[src/rtl/sc_fb_pkg.sv]
// Shared sizing, band packing and threshold helper for the stochastic filter bank.
package sc_fb_pkg;

    localparam int N     = 12;
    localparam int FRAME = 1 << N;
    localparam int IN_W  = 4*N - 5;

    localparam int B0_W = N;
    localparam int B1_W = N - 1;
    localparam int B2_W = N - 2;
    localparam int B3_W = N - 2;

    localparam int B0_LSB = 0;
    localparam int B1_LSB = N;
    localparam int B2_LSB = 2*N - 1;
    localparam int B3_LSB = 3*N - 3;

    typedef logic [N-1:0] word_t;

    typedef struct packed {
        logic [B3_W-1:0] b3;
        logic [B2_W-1:0] b2;
        logic [B1_W-1:0] b1;
        logic [B0_W-1:0] b0;
    } bands_t;

    function automatic word_t bitrev(input word_t x);
        word_t r;
        for (int i = 0; i < N; i++) begin
            r[i] = x[N-1-i];
        end
        return r;
    endfunction

endpackage

[src/rtl/sc_vdc_counter.sv]
// Free-running frame counter with van der Corput threshold, quarter index and frame-end flag.
// Zero latency on outputs (combinational from the count); never stalls.
module sc_vdc_counter
    import sc_fb_pkg::*;
(
    input  logic        clk_i,
    input  logic        rst_i,
    output logic [1:0]  sel_o,
    output word_t       thr_o,
    output logic        last_o
);

    word_t cnt_q;
    word_t cnt_d;

    always_comb begin
        cnt_d = cnt_q + word_t'(1);
    end

    always_ff @(posedge clk_i) begin
        if (rst_i) begin
            cnt_q <= '0;
        end else begin
            cnt_q <= cnt_d;
        end
    end

    assign sel_o  = cnt_q[N-1:N-2];
    assign thr_o  = bitrev(cnt_q);
    assign last_o = (cnt_q == word_t'(FRAME - 1));

endmodule

[src/rtl/sc_synth_merge.sv]
// Zero-order-hold upsample of four subbands, stochastic MUX-add, decode once per 2^N-cycle frame.
// Output one cycle after frame end; input accepted only in the last frame cycle, no buffering.
module sc_synth_merge
    import sc_fb_pkg::*;
(
    input  logic            clock,
    input  logic            start,
    input  logic [IN_W-1:0] in,
    input  logic            in_valid,
    output logic            in_ready,
    output logic [N-1:0]    out,
    output logic            out_valid
);

    logic [1:0] sel;
    word_t      thr;
    logic       last;

    bands_t     bands_q, bands_d;
    word_t      acc_q, acc_d;
    word_t      out_q, out_d;
    logic       ov_q, ov_d;
    logic [2:0] fidx_q, fidx_d;

    logic [2:0] phase;
    word_t      b_sel;
    word_t      s_ext;
    logic       load;

    sc_vdc_counter u_cnt (
        .clk_i  (clock),
        .rst_i  (start),
        .sel_o  (sel),
        .thr_o  (thr),
        .last_o (last)
    );

    assign in_ready = last & ~start;
    assign load     = in_ready & in_valid;
    // Phase of the frame that begins right after this boundary.
    assign phase    = fidx_q + 3'd1;

    always_comb begin
        case (sel)
            2'd0:    b_sel = bands_q.b0;
            2'd1:    b_sel = {bands_q.b1, 1'b0};
            2'd2:    b_sel = {bands_q.b2, 2'b00};
            default: b_sel = {bands_q.b3, 2'b00};
        endcase
    end

    assign s_ext = {{(N-1){1'b0}}, (b_sel > thr)};

    always_comb begin
        bands_d = bands_q;
        acc_d   = acc_q + s_ext;
        out_d   = out_q;
        ov_d    = 1'b0;
        fidx_d  = fidx_q;
        if (last) begin
            acc_d  = '0;
            out_d  = acc_q + s_ext;
            ov_d   = 1'b1;
            fidx_d = phase;
        end
        // Slower bands only refresh on phases aligned to their decimation ratio.
        if (load) begin
            bands_d.b0 = in[B0_LSB +: B0_W];
            if (phase[0] == 1'b0) begin
                bands_d.b1 = in[B1_LSB +: B1_W];
            end
            if (phase[1:0] == 2'b00) begin
                bands_d.b2 = in[B2_LSB +: B2_W];
            end
            if (phase == 3'b000) begin
                bands_d.b3 = in[B3_LSB +: B3_W];
            end
        end
    end

    always_ff @(posedge clock) begin
        if (start) begin
            bands_q <= '0;
            acc_q   <= '0;
            out_q   <= '0;
            ov_q    <= 1'b0;
            fidx_q  <= '0;
        end else begin
            bands_q <= bands_d;
            acc_q   <= acc_d;
            out_q   <= out_d;
            ov_q    <= ov_d;
            fidx_q  <= fidx_d;
        end
    end

    assign out       = out_q;
    assign out_valid = ov_q;

endmodule
[config.mk]
export PLATFORM = asap7
export DESIGN_NAME = sc_synth_merge
export DESIGN_NICKNAME = d
export VERILOG_FILES = /design/src/rtl/sc_fb_pkg.sv /design/src/rtl/sc_vdc_counter.sv /design/src/rtl/sc_synth_merge.sv
export SDC_FILE = /design/constraint.sdc
export NUM_CORES = 1
export LEC_CHECK = 0
export BUFFER_PORTS_ARGS = -buffer_cell BUFx2_ASAP7_75t_R
export CORE_MARGIN = 2
export CORE_UTILIZATION = 50
export CORNER = BC
export CTS_CLUSTER_DIAMETER = 8
export DETAILED_ROUTE_END_ITERATION = 8
export PLACE_DENSITY_LB_ADDON = 0.2
export SETUP_SLACK_MARGIN = 15.0
export SYNTH_ARGS = -nofsm -noshare
export SYNTH_HDL_FRONTEND = slang
export SYNTH_SLANG_ARGS = --single-unit
[constraint.sdc]
# times in ps, capacitances in fF
create_clock -name clock -period 700 [get_ports clock]
set_clock_uncertainty 10 [all_clocks]
set_input_delay 105 -clock clock [delete_from_list [all_inputs] [get_ports clock]]
set_output_delay 105 -clock clock [all_outputs]
set_load 1 [all_outputs]
[asap7_excerpts/config.mk]
# From asap7/config.mk (excerpt)
# The design's config.mk overrides what is set with ?=.
export DONT_USE_CELLS          = *x1p*_ASAP7* *xp*_ASAP7*
export DONT_USE_CELLS          += SDF* ICG*
export IO_PLACER_H             ?= M4
export IO_PLACER_V             ?= M5
export MIN_ROUTING_LAYER       ?= M2
export MIN_CLK_ROUTING_LAYER   ?= M4
export MAX_ROUTING_LAYER       ?= M7
[asap7_excerpts/tech.lef]
# From asap7/lef/asap7_tech_1x_201209.lef (excerpt)
LAYER M2
  TYPE ROUTING ;
  DIRECTION HORIZONTAL ;
  WIDTH 0.018 ;
  PITCH 0.045 0.036 ;
END M2
LAYER M3
  TYPE ROUTING ;
  DIRECTION VERTICAL ;
  PITCH 0.036 ;
  WIDTH 0.018 ;
END M3
LAYER M4
  TYPE ROUTING ;
  DIRECTION HORIZONTAL ;
  PITCH 0.048 ;
  WIDTH 0.024 ;
END M4
LAYER M5
  TYPE ROUTING ;
  DIRECTION VERTICAL ;
  PITCH 0.048 ;
  WIDTH 0.024 ;
END M5
LAYER M6
  TYPE ROUTING ;
  DIRECTION HORIZONTAL ;
  PITCH 0.064 ;
  WIDTH 0.032 ;
END M6
LAYER M7
  TYPE ROUTING ;
  DIRECTION VERTICAL ;
  PITCH 0.064 ;
  WIDTH 0.032 ;
  TYPE ROUTING ;
  DIRECTION VERTICAL ;
END M7
# From asap7/lef/asap7sc7p5t_28_R_1x_220121a.lef (excerpt)
SITE asap7sc7p5t
  CLASS CORE ;
  SIZE 0.054 BY 0.270 ;
END asap7sc7p5t
[asap7_excerpts/setRC.tcl]
# From asap7/setRC.tcl (excerpt)
# kohm/um and fF/um, for estimates until the routed wires are extracted.
set_layer_rc -layer M2 -resistance 4.62311E-02 -capacitance 1.84542E-01
set_layer_rc -layer M3 -resistance 3.63251E-02 -capacitance 1.53955E-01
set_layer_rc -layer M4 -resistance 2.03083E-02 -capacitance 1.89434E-01
set_layer_rc -layer M5 -resistance 1.93005E-02 -capacitance 1.71593E-01
set_layer_rc -layer M6 -resistance 1.18619E-02 -capacitance 1.76146E-01
set_layer_rc -layer M7 -resistance 1.25311E-02 -capacitance 1.47030E-01
set_wire_rc -signal -resistance 3.23151E-02 -capacitance 1.73323E-01
set_wire_rc -clock -resistance 5.13971E-02 -capacitance 1.44549E-01
[asap7_excerpts/cells.lib]
/* An excerpt, not the whole library; the values are those that the flow read. Cells: for some kinds
   of gate, the type with the most instances after synthesis of run 1. It also covers part of the
   worst setup path after synthesis of run 1. Delay tables are given for some arcs of that path, cut
   to the rows and columns near its slews and loads. All files have the units and conditions of the
   first. Everything else is left out. */
/* asap7/lib/NLDM/asap7sc7p5t_INVBUF_RVT_FF_nldm_220122.lib.gz */
library (asap7sc7p5t_INVBUF_RVT_FF_nldm_211120) {
  delay_model : table_lookup;
  capacitive_load_unit (1,ff);
  leakage_power_unit : "1pW";
  time_unit : "1ps";
  voltage_unit : "1V";
  nom_temperature : 0;
  nom_voltage : 0.77;
  operating_conditions (PVT_0P77V_0C) {
    process : 1;
    temperature : 0;
    voltage : 0.77;
  }
  lu_table_template (delay_template_7x7_x1) {
    variable_1 : input_net_transition;
    variable_2 : total_output_net_capacitance;
  }
  cell (BUFx2_ASAP7_75t_R) {
    area : 0.0729;
    pin (Y) {
      direction : output;
      function : "A";
      max_capacitance : 92.16;
      timing () {
        related_pin : "A";
        timing_sense : positive_unate;
        timing_type : combinational;
        cell_rise (delay_template_7x7_x1) {
          index_1 ("5, 10");
          index_2 ("1.44, 2.88, 5.76");
          values ( \
            "12.833, 15.1458, 19.2469", \
            "14.375, 16.6819, 20.7855" \
          );
        }
      }
    }
    pin (A) {
      direction : input;
      capacitance : 0.577042;
    }
  }
  cell (INVx1_ASAP7_75t_R) {
    area : 0.04374;
    leakage_power () {
      value : 32.6162;
    }
    pin (Y) {
      direction : output;
      function : "!A";
      max_capacitance : 46.08;
    }
    pin (A) {
      direction : input;
      capacitance : 0.683716;
    }
  }
  cell (INVx3_ASAP7_75t_R) {
    area : 0.0729;
    pin (Y) {
      direction : output;
      function : "!A";
      max_capacitance : 92.16;
      timing () {
        related_pin : "A";
        timing_sense : negative_unate;
        timing_type : combinational;
        cell_rise (delay_template_7x7_x1) {
          index_1 ("10, 20");
          index_2 ("1.44, 2.88, 5.76");
          values ( \
            "5.52383, 7.24391, 9.95335", \
            "7.22276, 9.47072, 13.0249" \
          );
        }
      }
    }
    pin (A) {
      direction : input;
      capacitance : 1.95945;
    }
  }
}
/* asap7/lib/NLDM/asap7sc7p5t_OA_RVT_FF_nldm_211120.lib.gz */
library (asap7sc7p5t_OA_RVT_FF_nldm_211120) {
  cell (OA211x2_ASAP7_75t_R) {
    area : 0.11664;
    leakage_power () {
      value : 109.87;
    }
    pin (Y) {
      direction : output;
      function : "(A1 * B * C) + (A2 * B * C)";
      max_capacitance : 92.16;
    }
    pin (A1) {
      direction : input;
      capacitance : 0.541166;
    }
    pin (A2) {
      direction : input;
      capacitance : 0.570419;
    }
    pin (B) {
      direction : input;
      capacitance : 0.437017;
    }
    pin (C) {
      direction : input;
      capacitance : 0.447261;
    }
  }
}
/* asap7/lib/NLDM/asap7sc7p5t_SIMPLE_RVT_FF_nldm_211120.lib.gz */
library (asap7sc7p5t_SIMPLE_RVT_FF_nldm_250407) {
  lu_table_template (delay_template_7x7) {
    variable_1 : input_net_transition;
    variable_2 : total_output_net_capacitance;
  }
  cell (NAND2x1_ASAP7_75t_R) {
    area : 0.08748;
    cell_leakage_power : 73.0228;
    leakage_power () {
      value : 73.0228;
    }
    pin (Y) {
      direction : output;
      function : "(!A) + (!B)";
      max_capacitance : 46.08;
    }
    pin (A) {
      direction : input;
      capacitance : 1.07898;
    }
    pin (B) {
      direction : input;
      capacitance : 1.08055;
    }
  }
  cell (OR2x6_ASAP7_75t_R) {
    area : 0.17496;
    pin (Y) {
      direction : output;
      function : "(A) + (B)";
      max_capacitance : 184.32;
      timing () {
        related_pin : "B";
        timing_sense : positive_unate;
        timing_type : combinational;
        cell_fall (delay_template_7x7) {
          index_1 ("20, 40, 80");
          index_2 ("2.88, 5.76");
          values ( \
            "21.9088, 23.9224", \
            "25.7401, 27.8116", \
            "31.3391, 33.5084" \
          );
        }
      }
    }
    pin (A) {
      direction : input;
      capacitance : 1.11296;
    }
    pin (B) {
      direction : input;
      capacitance : 1.10821;
    }
  }
  cell (OR4x1_ASAP7_75t_R) {
    area : 0.10206;
    pin (Y) {
      direction : output;
      function : "(A) + (B) + (C) + (D)";
      max_capacitance : 46.08;
      timing () {
        related_pin : "D";
        timing_sense : positive_unate;
        timing_type : combinational;
        cell_fall (delay_template_7x7) {
          index_1 ("20, 40");
          index_2 ("2.88, 5.76");
          values ( \
            "35.3639, 43.2724", \
            "37.8695, 45.8455" \
          );
        }
      }
    }
    pin (A) {
      direction : input;
      capacitance : 0.65693;
    }
    pin (B) {
      direction : input;
      capacitance : 0.613645;
    }
    pin (C) {
      direction : input;
      capacitance : 0.612334;
    }
    pin (D) {
      direction : input;
      capacitance : 0.630443;
    }
  }
  cell (OR5x1_ASAP7_75t_R) {
    area : 0.11664;
    pin (Y) {
      direction : output;
      function : "(A) + (B) + (C) + (D) + (E)";
      max_capacitance : 46.08;
      timing () {
        related_pin : "B";
        timing_sense : positive_unate;
        timing_type : combinational;
        cell_fall (delay_template_7x7) {
          index_1 ("10, 20");
          index_2 ("1.44, 2.88");
          values ( \
            "31.7457, 36.8997", \
            "33.8186, 38.9584" \
          );
        }
      }
      timing () {
        related_pin : "E";
        timing_sense : positive_unate;
        timing_type : combinational;
        cell_fall (delay_template_7x7) {
          index_1 ("10, 20, 40");
          index_2 ("1.44, 2.88, 5.76");
          values ( \
            "35.5111, 40.6736, 49.1681", \
            "36.968, 42.1233, 50.6051", \
            "39.3605, 44.5211, 53.0345" \
          );
        }
      }
    }
    pin (A) {
      direction : input;
      capacitance : 0.56734;
    }
    pin (B) {
      direction : input;
      capacitance : 0.522478;
    }
    pin (C) {
      direction : input;
      capacitance : 0.520474;
    }
    pin (D) {
      direction : input;
      capacitance : 0.52088;
    }
    pin (E) {
      direction : input;
      capacitance : 0.561649;
    }
  }
}
/* asap7/lib/NLDM/asap7sc7p5t_SEQ_RVT_FF_nldm_220123.lib */
library (asap7sc7p5t_SEQ_RVT_FF_nldm_220123) {
  lu_table_template (delay_template_7x7) {
    variable_1 : input_net_transition;
    variable_2 : total_output_net_capacitance;
  }
  cell (DFFHQNx1_ASAP7_75t_R) {
    area : 0.2916;
    leakage_power () {
      value : 150.698;
    }
    pin (QN) {
      direction : output;
      function : "IQN";
      max_capacitance : 46.08;
      timing () {
        related_pin : "CLK";
        timing_sense : non_unate;
        timing_type : rising_edge;
        cell_fall (delay_template_7x7) {
          index_1 ("5, 10");
          index_2 ("0.72, 1.44");
          values ( \
            "32.221, 35.789", \
            "33.746, 37.3171" \
          );
        }
      }
    }
    pin (CLK) {
      direction : input;
      capacitance : 0.52201;
    }
    pin (D) {
      direction : input;
      capacitance : 0.62135;
    }
    ff (IQN,IQNN) {
      clocked_on : "CLK";
      next_state : "!D";
    }
  }
}
* The excerpt's cells in the synthesized netlist of run 1
** Instances and area
- DFFHQNx1 :: number 83, area of all instances 24.203 µm²
- NAND2x1 :: number 62, area of all instances 5.424 µm²
- OA211x2 :: number 48, area of all instances 5.599 µm²
- INVx1 :: number 43, area of all instances 1.881 µm²
- BUFx2 :: number 27, area of all instances 1.968 µm²
- OR4x1 :: number 4, area of all instances 0.408 µm²
- OR5x1 :: number 3, area of all instances 0.350 µm²
- OR2x6 :: number 1, area of all instances 0.175 µm²
- INVx3 :: number 1, area of all instances 0.073 µm²
- types not in the excerpt (23) :: number 164, area of all instances 18.415 µm²
- total :: number 436, area of all instances 58.495 µm²

* Cell delays on the worst setup path before layout of run 1
No wires, ideal clock.
** Start of the path
- Path type :: reg-to-output
- Clock arrival at the launching flip-flop :: 0.0 ps
** Arc by arc
- DFFHQNx1 :: timing arc CLK -> QN, transitions rise -> fall, slew at the input 0.0 ps, output load 0.58 fF, arc delay 30.0 ps
- BUFx2 :: timing arc A -> Y, transitions fall -> fall, slew at the input 12.0 ps, output load 5.95 fF, arc delay 21.9 ps
- OR5x1 :: timing arc B -> Y, transitions fall -> fall, slew at the input 17.8 ps, output load 2.81 fF, arc delay 38.3 ps
- OR5x1 :: timing arc E -> Y, transitions fall -> fall, slew at the input 22.5 ps, output load 3.88 fF, arc delay 45.4 ps
- OR4x1 :: timing arc D -> Y, transitions fall -> fall, slew at the input 27.5 ps, output load 3.98 fF, arc delay 39.3 ps
- OR2x6 :: timing arc B -> Y, transitions fall -> fall, slew at the input 26.1 ps, output load 5.07 fF, arc delay 24.6 ps
- INVx3 :: timing arc A -> Y, transitions fall -> rise, slew at the input 10.3 ps, output load 2.79 fF, arc delay 7.2 ps
- BUFx2 :: timing arc A -> Y, transitions rise -> rise, slew at the input 8.5 ps, output load 4.90 fF, arc delay 19.1 ps
** End of the path
- Arrival :: 225.8 ps
- Data required time :: 585.0 ps
- Slack :: 359.2 ps

==> flow_summary.toml, run 1 <==
[run_status]
run_status = "completed"

[pwr]
total_leakage_power_uw = 0.0428
p_per_area_nw_per_um2 = 5270
vdd.ir_drop.worst_mv = 2.20

[yosys]
avgSynthCellArea_um2 = 0.134
synthDominantCellAreaShare = 0.414
cell_area_synth_um2 = 58.5
post-synth-top-area-cell = "DFFHQNx1"
synth.most_common_cell = "DFFHQNx1"
netlist-cell-type-count = 32
synthTopCellsByArea = "DFFHQNx1 41%, OA211x2 9.6%, NAND2x1 9.3%"
syn_nets = 482
yosys_warnings = 1
synth-seq-area-share = 0.414
dominantRegCellSynth = "DFFHQNx1"
netlist_top_cells_count = "83 x DFFHQNx1, 62 x NAND2x1, 48 x OA211x2, 43 x INVx1, 27 x BUFx2"
synthesized_instance_count = 436
async_reset_ff_frac = 0
synth.ff_latch_count = 83

[detailed_routing]
wl_m4_um = 95
routed_wire_length_per_instance_um = 1.89
drt-vias-per-instance = 6.67
ant_nets = 0
wl_m2_um = 432
drt_pre_antenna_iters = 4
m3WireLength_um = 479
drt_wl_total_um = 1060
drt-initial-drc-count = 145
route.vias.total = 3747
drc_errors = 0

[critical_path]
critPathKind = "flip-flop to flip-flop"
critical_path_peak_fanout = 26
cp_cell_sequence = "OR5x1 -> OR5x1 -> OR4x1 -> OR2x6 -> INVx3 -> NAND2x2 -> OR3x1 -> OR2x2 -> NAND2x1 -> OA211x2"
cpPeakStageDelay_ps = 73
critPathRequiredTime_ps = 729
cpMaxStageDelayCell = "OR3x1"
timing.critical_path.buf_inv = 1
worst_ep_arrival_time_ps = 516
crit_path_frequent_cell = "OR5x1"
worstSetupEndpointType = "flip-flop"
path_delay_family = "simple AND/OR/NAND/NOR gates"
crit_path_start_kind = "flip-flop"

[place]
placement.setup.worst_slack_ps = 217
place_congestion = 0.537
post-dp-hpwl_um = 813
port_buffers = 59

[finish]
area_growth_syn_to_layout_pct = 11.7
multi_input_gate_area_um2 = 30.2
antenna-diode-count = 0
layout_cell_share_with_drive_strength_beyond_1 = 0.386
area.sequential_um2 = 24.2
num-fill-cells = 593
final_net_count = 525

[cts]
post_cts_resized = 0
cts.sinks = 83
clock_latency_ps = 47
clk_transition_reported_paths_ps = 19
ctsHoldBuffers = 0
clock-root-buffer = "BUFx4"
post_cts.repair.setup_buffers = 0
tritoncts = "done"
clock_tree.htree_level_count = 3
cts_inserted_buffers = 9
clockBufferDepth = 2

[grt]
grt_max_degree = 50
gr-total-overflow = 0
first_global_vias = 3474
global_route_wire_length_before_repair_um = 1710
grt_usage = 0.0608

[timing]
slew_at_the_pin_closest_to_its_max_slew_limit_ps = 226
setup_total_negative_slack_ps = 0
number_of_failing_setup_endpoints_in_the_final_timing_report = 0
relSlewSlack = 0.294
report.final.hold_viol_count = 0
setup_ws_ps = 213
layout_min_cycle_time_ps = 487
final_min_period_over_clock_period = 0.696
timing_max_transition_violations_final = 0
max_freq_mhz = 2050
grt_setup_unrepaired = "no"

[hold_path]
holdCritPathClass = "flip-flop to flip-flop"

[die]
total_i_o_pin_count = 60
dieHeight_um = 14.8
core_region_area_um2 = 113
initial_utilization = 0.517
die_area_um2 = 220
die_width_um = 14.8
rows = 39

[flow_run]
maxCapViolations = 0
[power breakdown]
part | switching [uW] | internal [uW]
sequential | 1.74 | 180
combinational | 8.24 | 9.39
clock | 61.5 | 84.3
[final timing paths]
kind | from | end | slack (ps) | depth (start not counted)
setup / recovery | u_cnt.cnt_q[0] | bands_q[34] | 213 | 10
hold / removal | out[3] | out[3] | 27 | 1
setup reg to reg | u_cnt.cnt_q[0] | bands_q[34] | 213 | 10
hold reg to reg | out[3] | out[3] | 27 | 1
[placed cells by master, fill, tap and decap left out]
cell type	count
OAI21x1	26
OA21x2	16
OR4x1	4
BUFx4f	1
NAND2x1	62
AO31x2	1
BUFx24	1
XOR2x2	5
AOI211x1	2
AND4x1	2
OA31x2	1
OA211x2	48
OR2x2	6
AO21x1	11
NAND3x1	3
AND2x2	18
BUFx3	1
BUFx2	60
NAND2x2	1
MAJx2	2
AND3x1	19
DFFHQNx1	83
OAI22x1	2
XNOR2x2	7
BUFx12	3
OR2x6	1
BUFx4	9
AOI21x1	3
AO211x2	4
OR3x1	12
INVx1	43
AO221x1	2
OR5x1	3
AO22x1	9
NOR2x1	11
INVx3	2
[cell type report]
class                   count  area share
well taps                  78      0.0348
clock inverters             1     0.00112
clock buffers              15      0.0344
repair buffers             60      0.0671
inverters                  44      0.0299
multi-input cells         281       0.462
flip-flops and latches     83       0.370
[sequential cells by signal (all words and copies together) (netlist names)]
name	cells
out	12
bands_q	43
out_valid	1
u_cnt.cnt_q	12
fidx_q	3
acc_q	12
[worst reg2reg max path, stage delays in order (launching register included)]
cell      delay (ps)
DFFHQNx1          57
OR5x1             46
OR5x1             48
OR4x1             60
OR2x6             32
INVx3             13
NAND2x2           35
OR3x1             78
OR2x2             63
NAND2x1           16
OA211x2           21
[stage by stage]
stage	instance area [um2]	power, uW	std cells	utilization	hold WS, ps
CTS	65.4	346	562	0.578	27.0
global placement	63.0	206	546	0.557	26.6
detailed placement	63.0	206	546	0.557	26.8
floorplan	58.5	200	436	-	24.4
finish	65.4	345	562	0.578	26.7
global route	65.4	352	562	0.578	27.8
[per-layer routing]
layer | vias up | part of all wire | track usage
M7 | - | 0 | 0
M6 | 0 | 0 | 0
M5 | 0 | 0.052 | 0.0233
M4 | 43 | 0.089 | 0.0278
M3 | 161 | 0.45 | 0.110
M2 | 1965 | 0.41 | 0.138
M1 | 1578 | - | -
[cell families (layout without fill, tap and decap cells)]
kind of cell / count (synthesis) / count (layout) / synth area share
simple gates: 142 / 142 / 0.222
compound gates: 125 / 125 / 0.258
flops: 83 / 83 / 0.414
buf+inv: 72 / 120 / 0.0695
xor+xnor: 12 / 12 / 0.0329
fa+ha+maj: 2 / 2 / 0.00449
Note: power is estimated with default switching activity, not from simulation.
==> run 2: changes to the inputs <==
==> constraint.sdc (replaced) <==
# times in ps, capacitances in fF
create_clock -name clock -period 502 [get_ports clock]
set_clock_uncertainty 10 [all_clocks]
set_input_delay 75.3 -clock clock [delete_from_list [all_inputs] [get_ports clock]]
set_output_delay 75.3 -clock clock [all_outputs]
set_load 1 [all_outputs]
==> flow_summary.toml, run 2 (synthesis gave the netlist of run 1 again) <==
[detailed_routing]
drt-vias-per-instance = 6.80
drt_pre_antenna_iters = 4
drc_errors = 0
drt_wl_total_um = 1090
drt-initial-drc-count = 131
routed_wire_length_per_instance_um = 1.95
ant_nets = 0
route.vias.total = 3821

[timing]
max_freq_mhz = 2350
grt_setup_unrepaired = "no"
report.final.hold_viol_count = 0
final_min_period_over_clock_period = 0.846
timing_max_transition_violations_final = 0
worst_hold_slack_ps = 26.1
layout_min_cycle_time_ps = 425
slew_at_the_pin_closest_to_its_max_slew_limit_ps = 184
relSlewSlack = 0.424
number_of_failing_setup_endpoints_in_the_final_timing_report = 0
setup_total_negative_slack_ps = 0

[flow_run]
maxCapViolations = 0

[die]
core_region_area_um2 = 113
rows = 39
total_i_o_pin_count = 60
die_area_um2 = 220
initial_utilization = 0.517
dieHeight_um = 14.8
die_width_um = 14.8

[finish]
antenna-diode-count = 0
layout_cell_share_with_drive_strength_beyond_1 = 0.386
final_net_count = 527
final_design_area_no_fill_um2 = 64.6
area_growth_syn_to_layout_pct = 10.5
commonest_non_fill_non_tap_cells_in_the_layout = "83 x DFFHQNx1, 62 x NAND2x1, 61 x BUFx2"
largest_reg_flops = 43
most_common_library_cell_in_the_layout_ignoring_fill_and_taps = "DFFHQNx1"
top_register = "bands_q"

[place]
post-dp-hpwl_um = 827
place_congestion = 0.536
port_buffers = 59
dpl_cell_area_um2 = 63.2

[grt]
global_route_wire_length_before_repair_um = 1710
first_global_vias = 3547
grt_usage = 0.0617
gr-total-overflow = 0
grt_max_degree = 40

[pwr]
p_per_area_nw_per_um2 = 6500
vdd.ir_drop.worst_mv = 2.44
total_power_consumption_of_the_routed_design_uw = 420
total_leakage_power_uw = 0.0421

[critical_path]
regToRegStartpoint = "u_cnt.cnt_q[0]"
critical_path_peak_fanout = 26
timing.critical_path.to = "bands_q[35]"
crit_path_start_kind = "flip-flop"
critPathKind = "flip-flop to flip-flop"
worst_ep_arrival_time_ps = 454
r2r_setup_slack_ps = 77
crit_path_start = "u_cnt.cnt_q[0]"
worstSetupEndpointType = "flip-flop"
critPathRequiredTime_ps = 532
r2r_cells = 10
endpoint_of_the_worst_slack_reg_to_reg_timing_path = "bands_q[35]"

[hold_path]
holdCritPathClass = "flip-flop to flip-flop"

[cts]
post_cts_resized = 0
ctsHoldBuffers = 0
clock_latency_ps = 48
clockBufferDepth = 2
post_cts.repair.setup_buffers = 0
clk_transition_reported_paths_ps = 19
clock_tree.htree_level_count = 3
cts.sinks = 83
tritoncts = "done"
clock-root-buffer = "BUFx4"
cts_inserted_buffers = 9

[run_status]
run_status = "completed"
## run 2: cell types whose count changed in the layout (fill, tap and decap cells not counted)
cell,delta
INVx6,+1
BUFx12,-3
INVx3,-1
BUFx2,+1
BUFx4f,+1
BUFx3,+2
BUFx24,-1
## run 2: worst min path at each step
stage | from | endpoint | slack (ps) | cells after the start
floorplan | out[0] | out[0] | 24 | 1
global placement | out[3] | out[3] | 25 | 1
detailed placement | out[3] | out[3] | 26 | 1
CTS | out[3] | out[3] | 26 | 1
global route | in[5] | bands_q[5] | 27 | 2
finish | out[3] | out[3] | 26 | 1
## run 2: cell type report
class                      count  area, um2
clock buffer                  13       1.30
clock inverter                 1      0.117
fill                         614       48.5
inverter                      44       1.95
multi-input combinational    281       30.2
sequential                    83       24.2
tap                           78       2.27
timing repair buffer          62       4.56
## run 2: stage by stage
stage	util	worst slack, ps	instances
detailed placement	0.559	78.9	548
floorplan	-	167	436
global route	0.571	60.6	562
finish	0.571	77.3	562
CTS	0.571	80.7	562
global placement	0.559	82.7	548
## run 2: worst max-delay path, cell delays in order, from the launching register on
cell      delay [ps]
DFFHQNx1          57
OR5x1             44
OR5x1             47
OR4x1             59
OR2x6             31
INVx3             12
NAND2x2           34
OR3x1             32
OR2x2             40
NAND2x1           15
OA211x2           21
## run 2: power breakdown
| part | internal (uW) | switching [uW] |
|---|---|---|
| Clock | 59.4 | 82.6 |
| Sequential | 250 | 2.43 |
| Combinational | 13.2 | 11.8 |
| Total | 323 | 96.8 |
## run 2: layer usage
| metal | routed length, um | track usage |
|---|---|---|
| M2 | 441 | 0.132 |
| M3 | 501 | 0.116 |
| M4 | 96 | 0.0286 |
| M5 | 55 | 0.0266 |
| M6 | 0 | 0 |
| M7 | 0 | 0 |
==> run 3: changes to the inputs <==
--- a/config.mk
+++ b/config.mk
@@ -5,6 +5,7 @@
 export SDC_FILE = /design/constraint.sdc
 export NUM_CORES = 1
 export LEC_CHECK = 0
+export ABC_AREA = 1
 export BUFFER_PORTS_ARGS = -buffer_cell BUFx2_ASAP7_75t_R
 export CORE_MARGIN = 2
 export CORE_UTILIZATION = 50
==> constraint.sdc (replaced) <==
# times in ps, capacitances in fF
create_clock -name clock -period 385 [get_ports clock]
set_clock_uncertainty 10 [all_clocks]
set_input_delay 57.75 -clock clock [delete_from_list [all_inputs] [get_ports clock]]
set_output_delay 57.75 -clock clock [all_outputs]
set_load 1 [all_outputs]
==> flow_summary.toml, run 3 <==
[run_status]
run_status = "completed"

[critical_path]
worst_ep_arrival_time_ps = 281
critPathKind = "flip-flop to primary output"
critical_path_peak_fanout = 5
crit_path_start_kind = "flip-flop"
r2r_setup_slack_ps = 39
worstSetupEndpointType = "primary output"
regToRegStartpoint = "u_cnt.cnt_q[11]"
critPathRequiredTime_ps = 317
endpoint_of_the_worst_slack_reg_to_reg_timing_path = "out[7]"
timing.critical_path.to = "in_ready"
r2r_cells = 14
crit_path_start = "u_cnt.cnt_q[0]"

[die]
dieHeight_um = 16.1
die_area_um2 = 260
core_region_area_um2 = 143
rows = 44
total_i_o_pin_count = 60
die_width_um = 16.1
initial_utilization = 0.514

[hold_path]
worst_hold_startpoint = "in[11]"
holdCritPathClass = "input pin to flip-flop"

[cts]
tritoncts = "done"
cts.sinks = 83
clockBufferDepth = 2
clock_latency_ps = 49
clock_tree.htree_level_count = 3
clock-root-buffer = "BUFx4"
post_cts.repair.setup_buffers = 0
ctsHoldBuffers = 0
cts_inserted_buffers = 9
clk_transition_reported_paths_ps = 19
post_cts_resized = 0

[yosys]
netlist-cell-type-count = 31
synth_comb_area_leader = "simple AND/OR/NAND/NOR gates"
synthDominantCellAreaShare = 0.329
post-synth-top-area-cell = "DFFHQNx1"
synthTopCellsByArea = "DFFHQNx1 33%, NAND2x1 12%, NOR2x1 7.8%"
cell_area_synth_um2 = 73.6
netlist_top_cells_count = "105 x NAND2x1, 101 x INVx1, 83 x DFFHQNx1, 66 x NOR2x1, 41 x OAI21x1"
synth_fa_ha_area_frac = 0
synth.most_common_cell = "NAND2x1"
avgSynthCellArea_um2 = 0.121
async_reset_ff_frac = 0
synth_xor_area_frac = 0.0218
yosys.area_share.simple = 0.348
syn_nets = 655
dominantRegCellSynth = "DFFHQNx1"
compound_gate_fraction_of_synth_area = 0.204
yosys_warnings = 1
synthesized_instance_count = 609
synth-seq-area-share = 0.329
synth.ff_latch_count = 83

[grt]
global_route_wire_length_before_repair_um = 2230
grt_usage = 0.0661
globalRoutem3Util = 0.133
grt_max_degree = 41
first_global_vias = 4614
grt_use_m4 = 0.0250
grt.m2_usage = 0.136
gr-total-overflow = 0
grt_most_used_layer = "M2"

[finish]
most_common_library_cell_in_the_layout_ignoring_fill_and_taps = "NAND2x1"
area_growth_syn_to_layout_pct = 10.7
layout_cell_share_with_drive_strength_beyond_1 = 0.265
largest_reg_flops = 43
antenna-diode-count = 0
final_net_count = 710
top_register = "bands_q"
commonest_non_fill_non_tap_cells_in_the_layout = "105 x NAND2x1, 101 x INVx1, 83 x DFFHQNx1"
finish.utilization = 0.569

[detailed_routing]
drt-vias-per-instance = 6.37
drt_wl_total_um = 1380
drt-initial-drc-count = 74
ant_nets = 0
route.vias.total = 4823
routed_wire_length_per_instance_um = 1.82
drc_errors = 0
drt_pre_antenna_iters = 4

[timing]
relSlewSlack = 0.635
grt_setup_unrepaired = "no"
layout_min_cycle_time_ps = 349
max_freq_mhz = 2870
report.final.hold_viol_count = 0
slew_at_the_pin_closest_to_its_max_slew_limit_ps = 117
timing_max_transition_violations_final = 0
number_of_failing_setup_endpoints_in_the_final_timing_report = 0
final_min_period_over_clock_period = 0.906
setup_total_negative_slack_ps = 0

[pwr]
total_leakage_power_uw = 0.0522
p_per_area_nw_per_um2 = 7890
vdd.ir_drop.worst_mv = 3.60

[flow_run]
maxCapViolations = 0

[place]
port_buffers = 59
post-dp-hpwl_um = 1130
place_congestion = 0.600
## run 3: where the power goes
part           internal, uW  switching [uW]  leakage (uW)
combinational          18.5            24.4        0.0364
sequential              326            2.41        0.0137
clock                   156             116       0.00205
## run 3: critical path, cell delays in order, from the launching register on
cell and delay (ps):
DFFHQNx1 50, NOR2x1 21, AND3x2 21, NAND2x2 13
NOR2x2 12, NAND2x2 15, NOR2x2 12, NAND2x2 15
NOR2x2 13, NAND2x2 18, NOR2x2 17, BUFx2 21
## run 3: worst min path at each step
stage	end	slack [ps]	depth (start not counted)
global placement	out[7]	26	1
finish	bands_q[11]	12	2
detailed placement	out[3]	26	1
CTS	bands_q[11]	10	2
global route	bands_q[11]	8	2
floorplan	out[3]	25	1
## run 3: per-layer routing
layer  up-vias  routed length, um
M3         181                675
M7           -                  0
M1        2026                  -
M2        2564                535
M5           0                 66
M6           0                  0
M4          52                103
## run 3: final cells by class
class / instances / area (um2)
multi-input combinational: 394 / 42.3
inverter: 105 / 4.67
timing repair buffer: 71 / 5.41
clock buffer: 15 / 2.29
tap: 88 / 2.57
fill: 773 / 61.6
sequential: 83 / 24.2
clock inverter: 1 / 0.0729
## run 3: kinds of logic (layout without fill, tap and decap cells)
kind of cell,after synthesis,after routing
AO/OA/AOI/OAI,132,132
XOR/XNOR,10,10
buffers and inverters,132,192
flip-flops,83,83
AND/OR/NAND/NOR,252,252
## run 3: through the flow
| stage | setup slack, ps | hold WS [ps] | cell area [um2] | power [uW] | std cells |
|---|---|---|---|---|---|
| after detailed placement | 44.3 | 26.1 | 79.1 | 384 | 741 |
| final | 36.4 | 11.8 | 81.5 | 643 | 757 |
| after CTS | 35.5 | 10.1 | 81.5 | 646 | 757 |
| after global placement | 43.9 | 25.9 | 79.1 | 384 | 741 |
| after floorplan | 69.1 | 25.0 | 73.6 | 371 | 609 |
| after global routing | 22.2 | 8.50 | 81.5 | 658 | 757 |
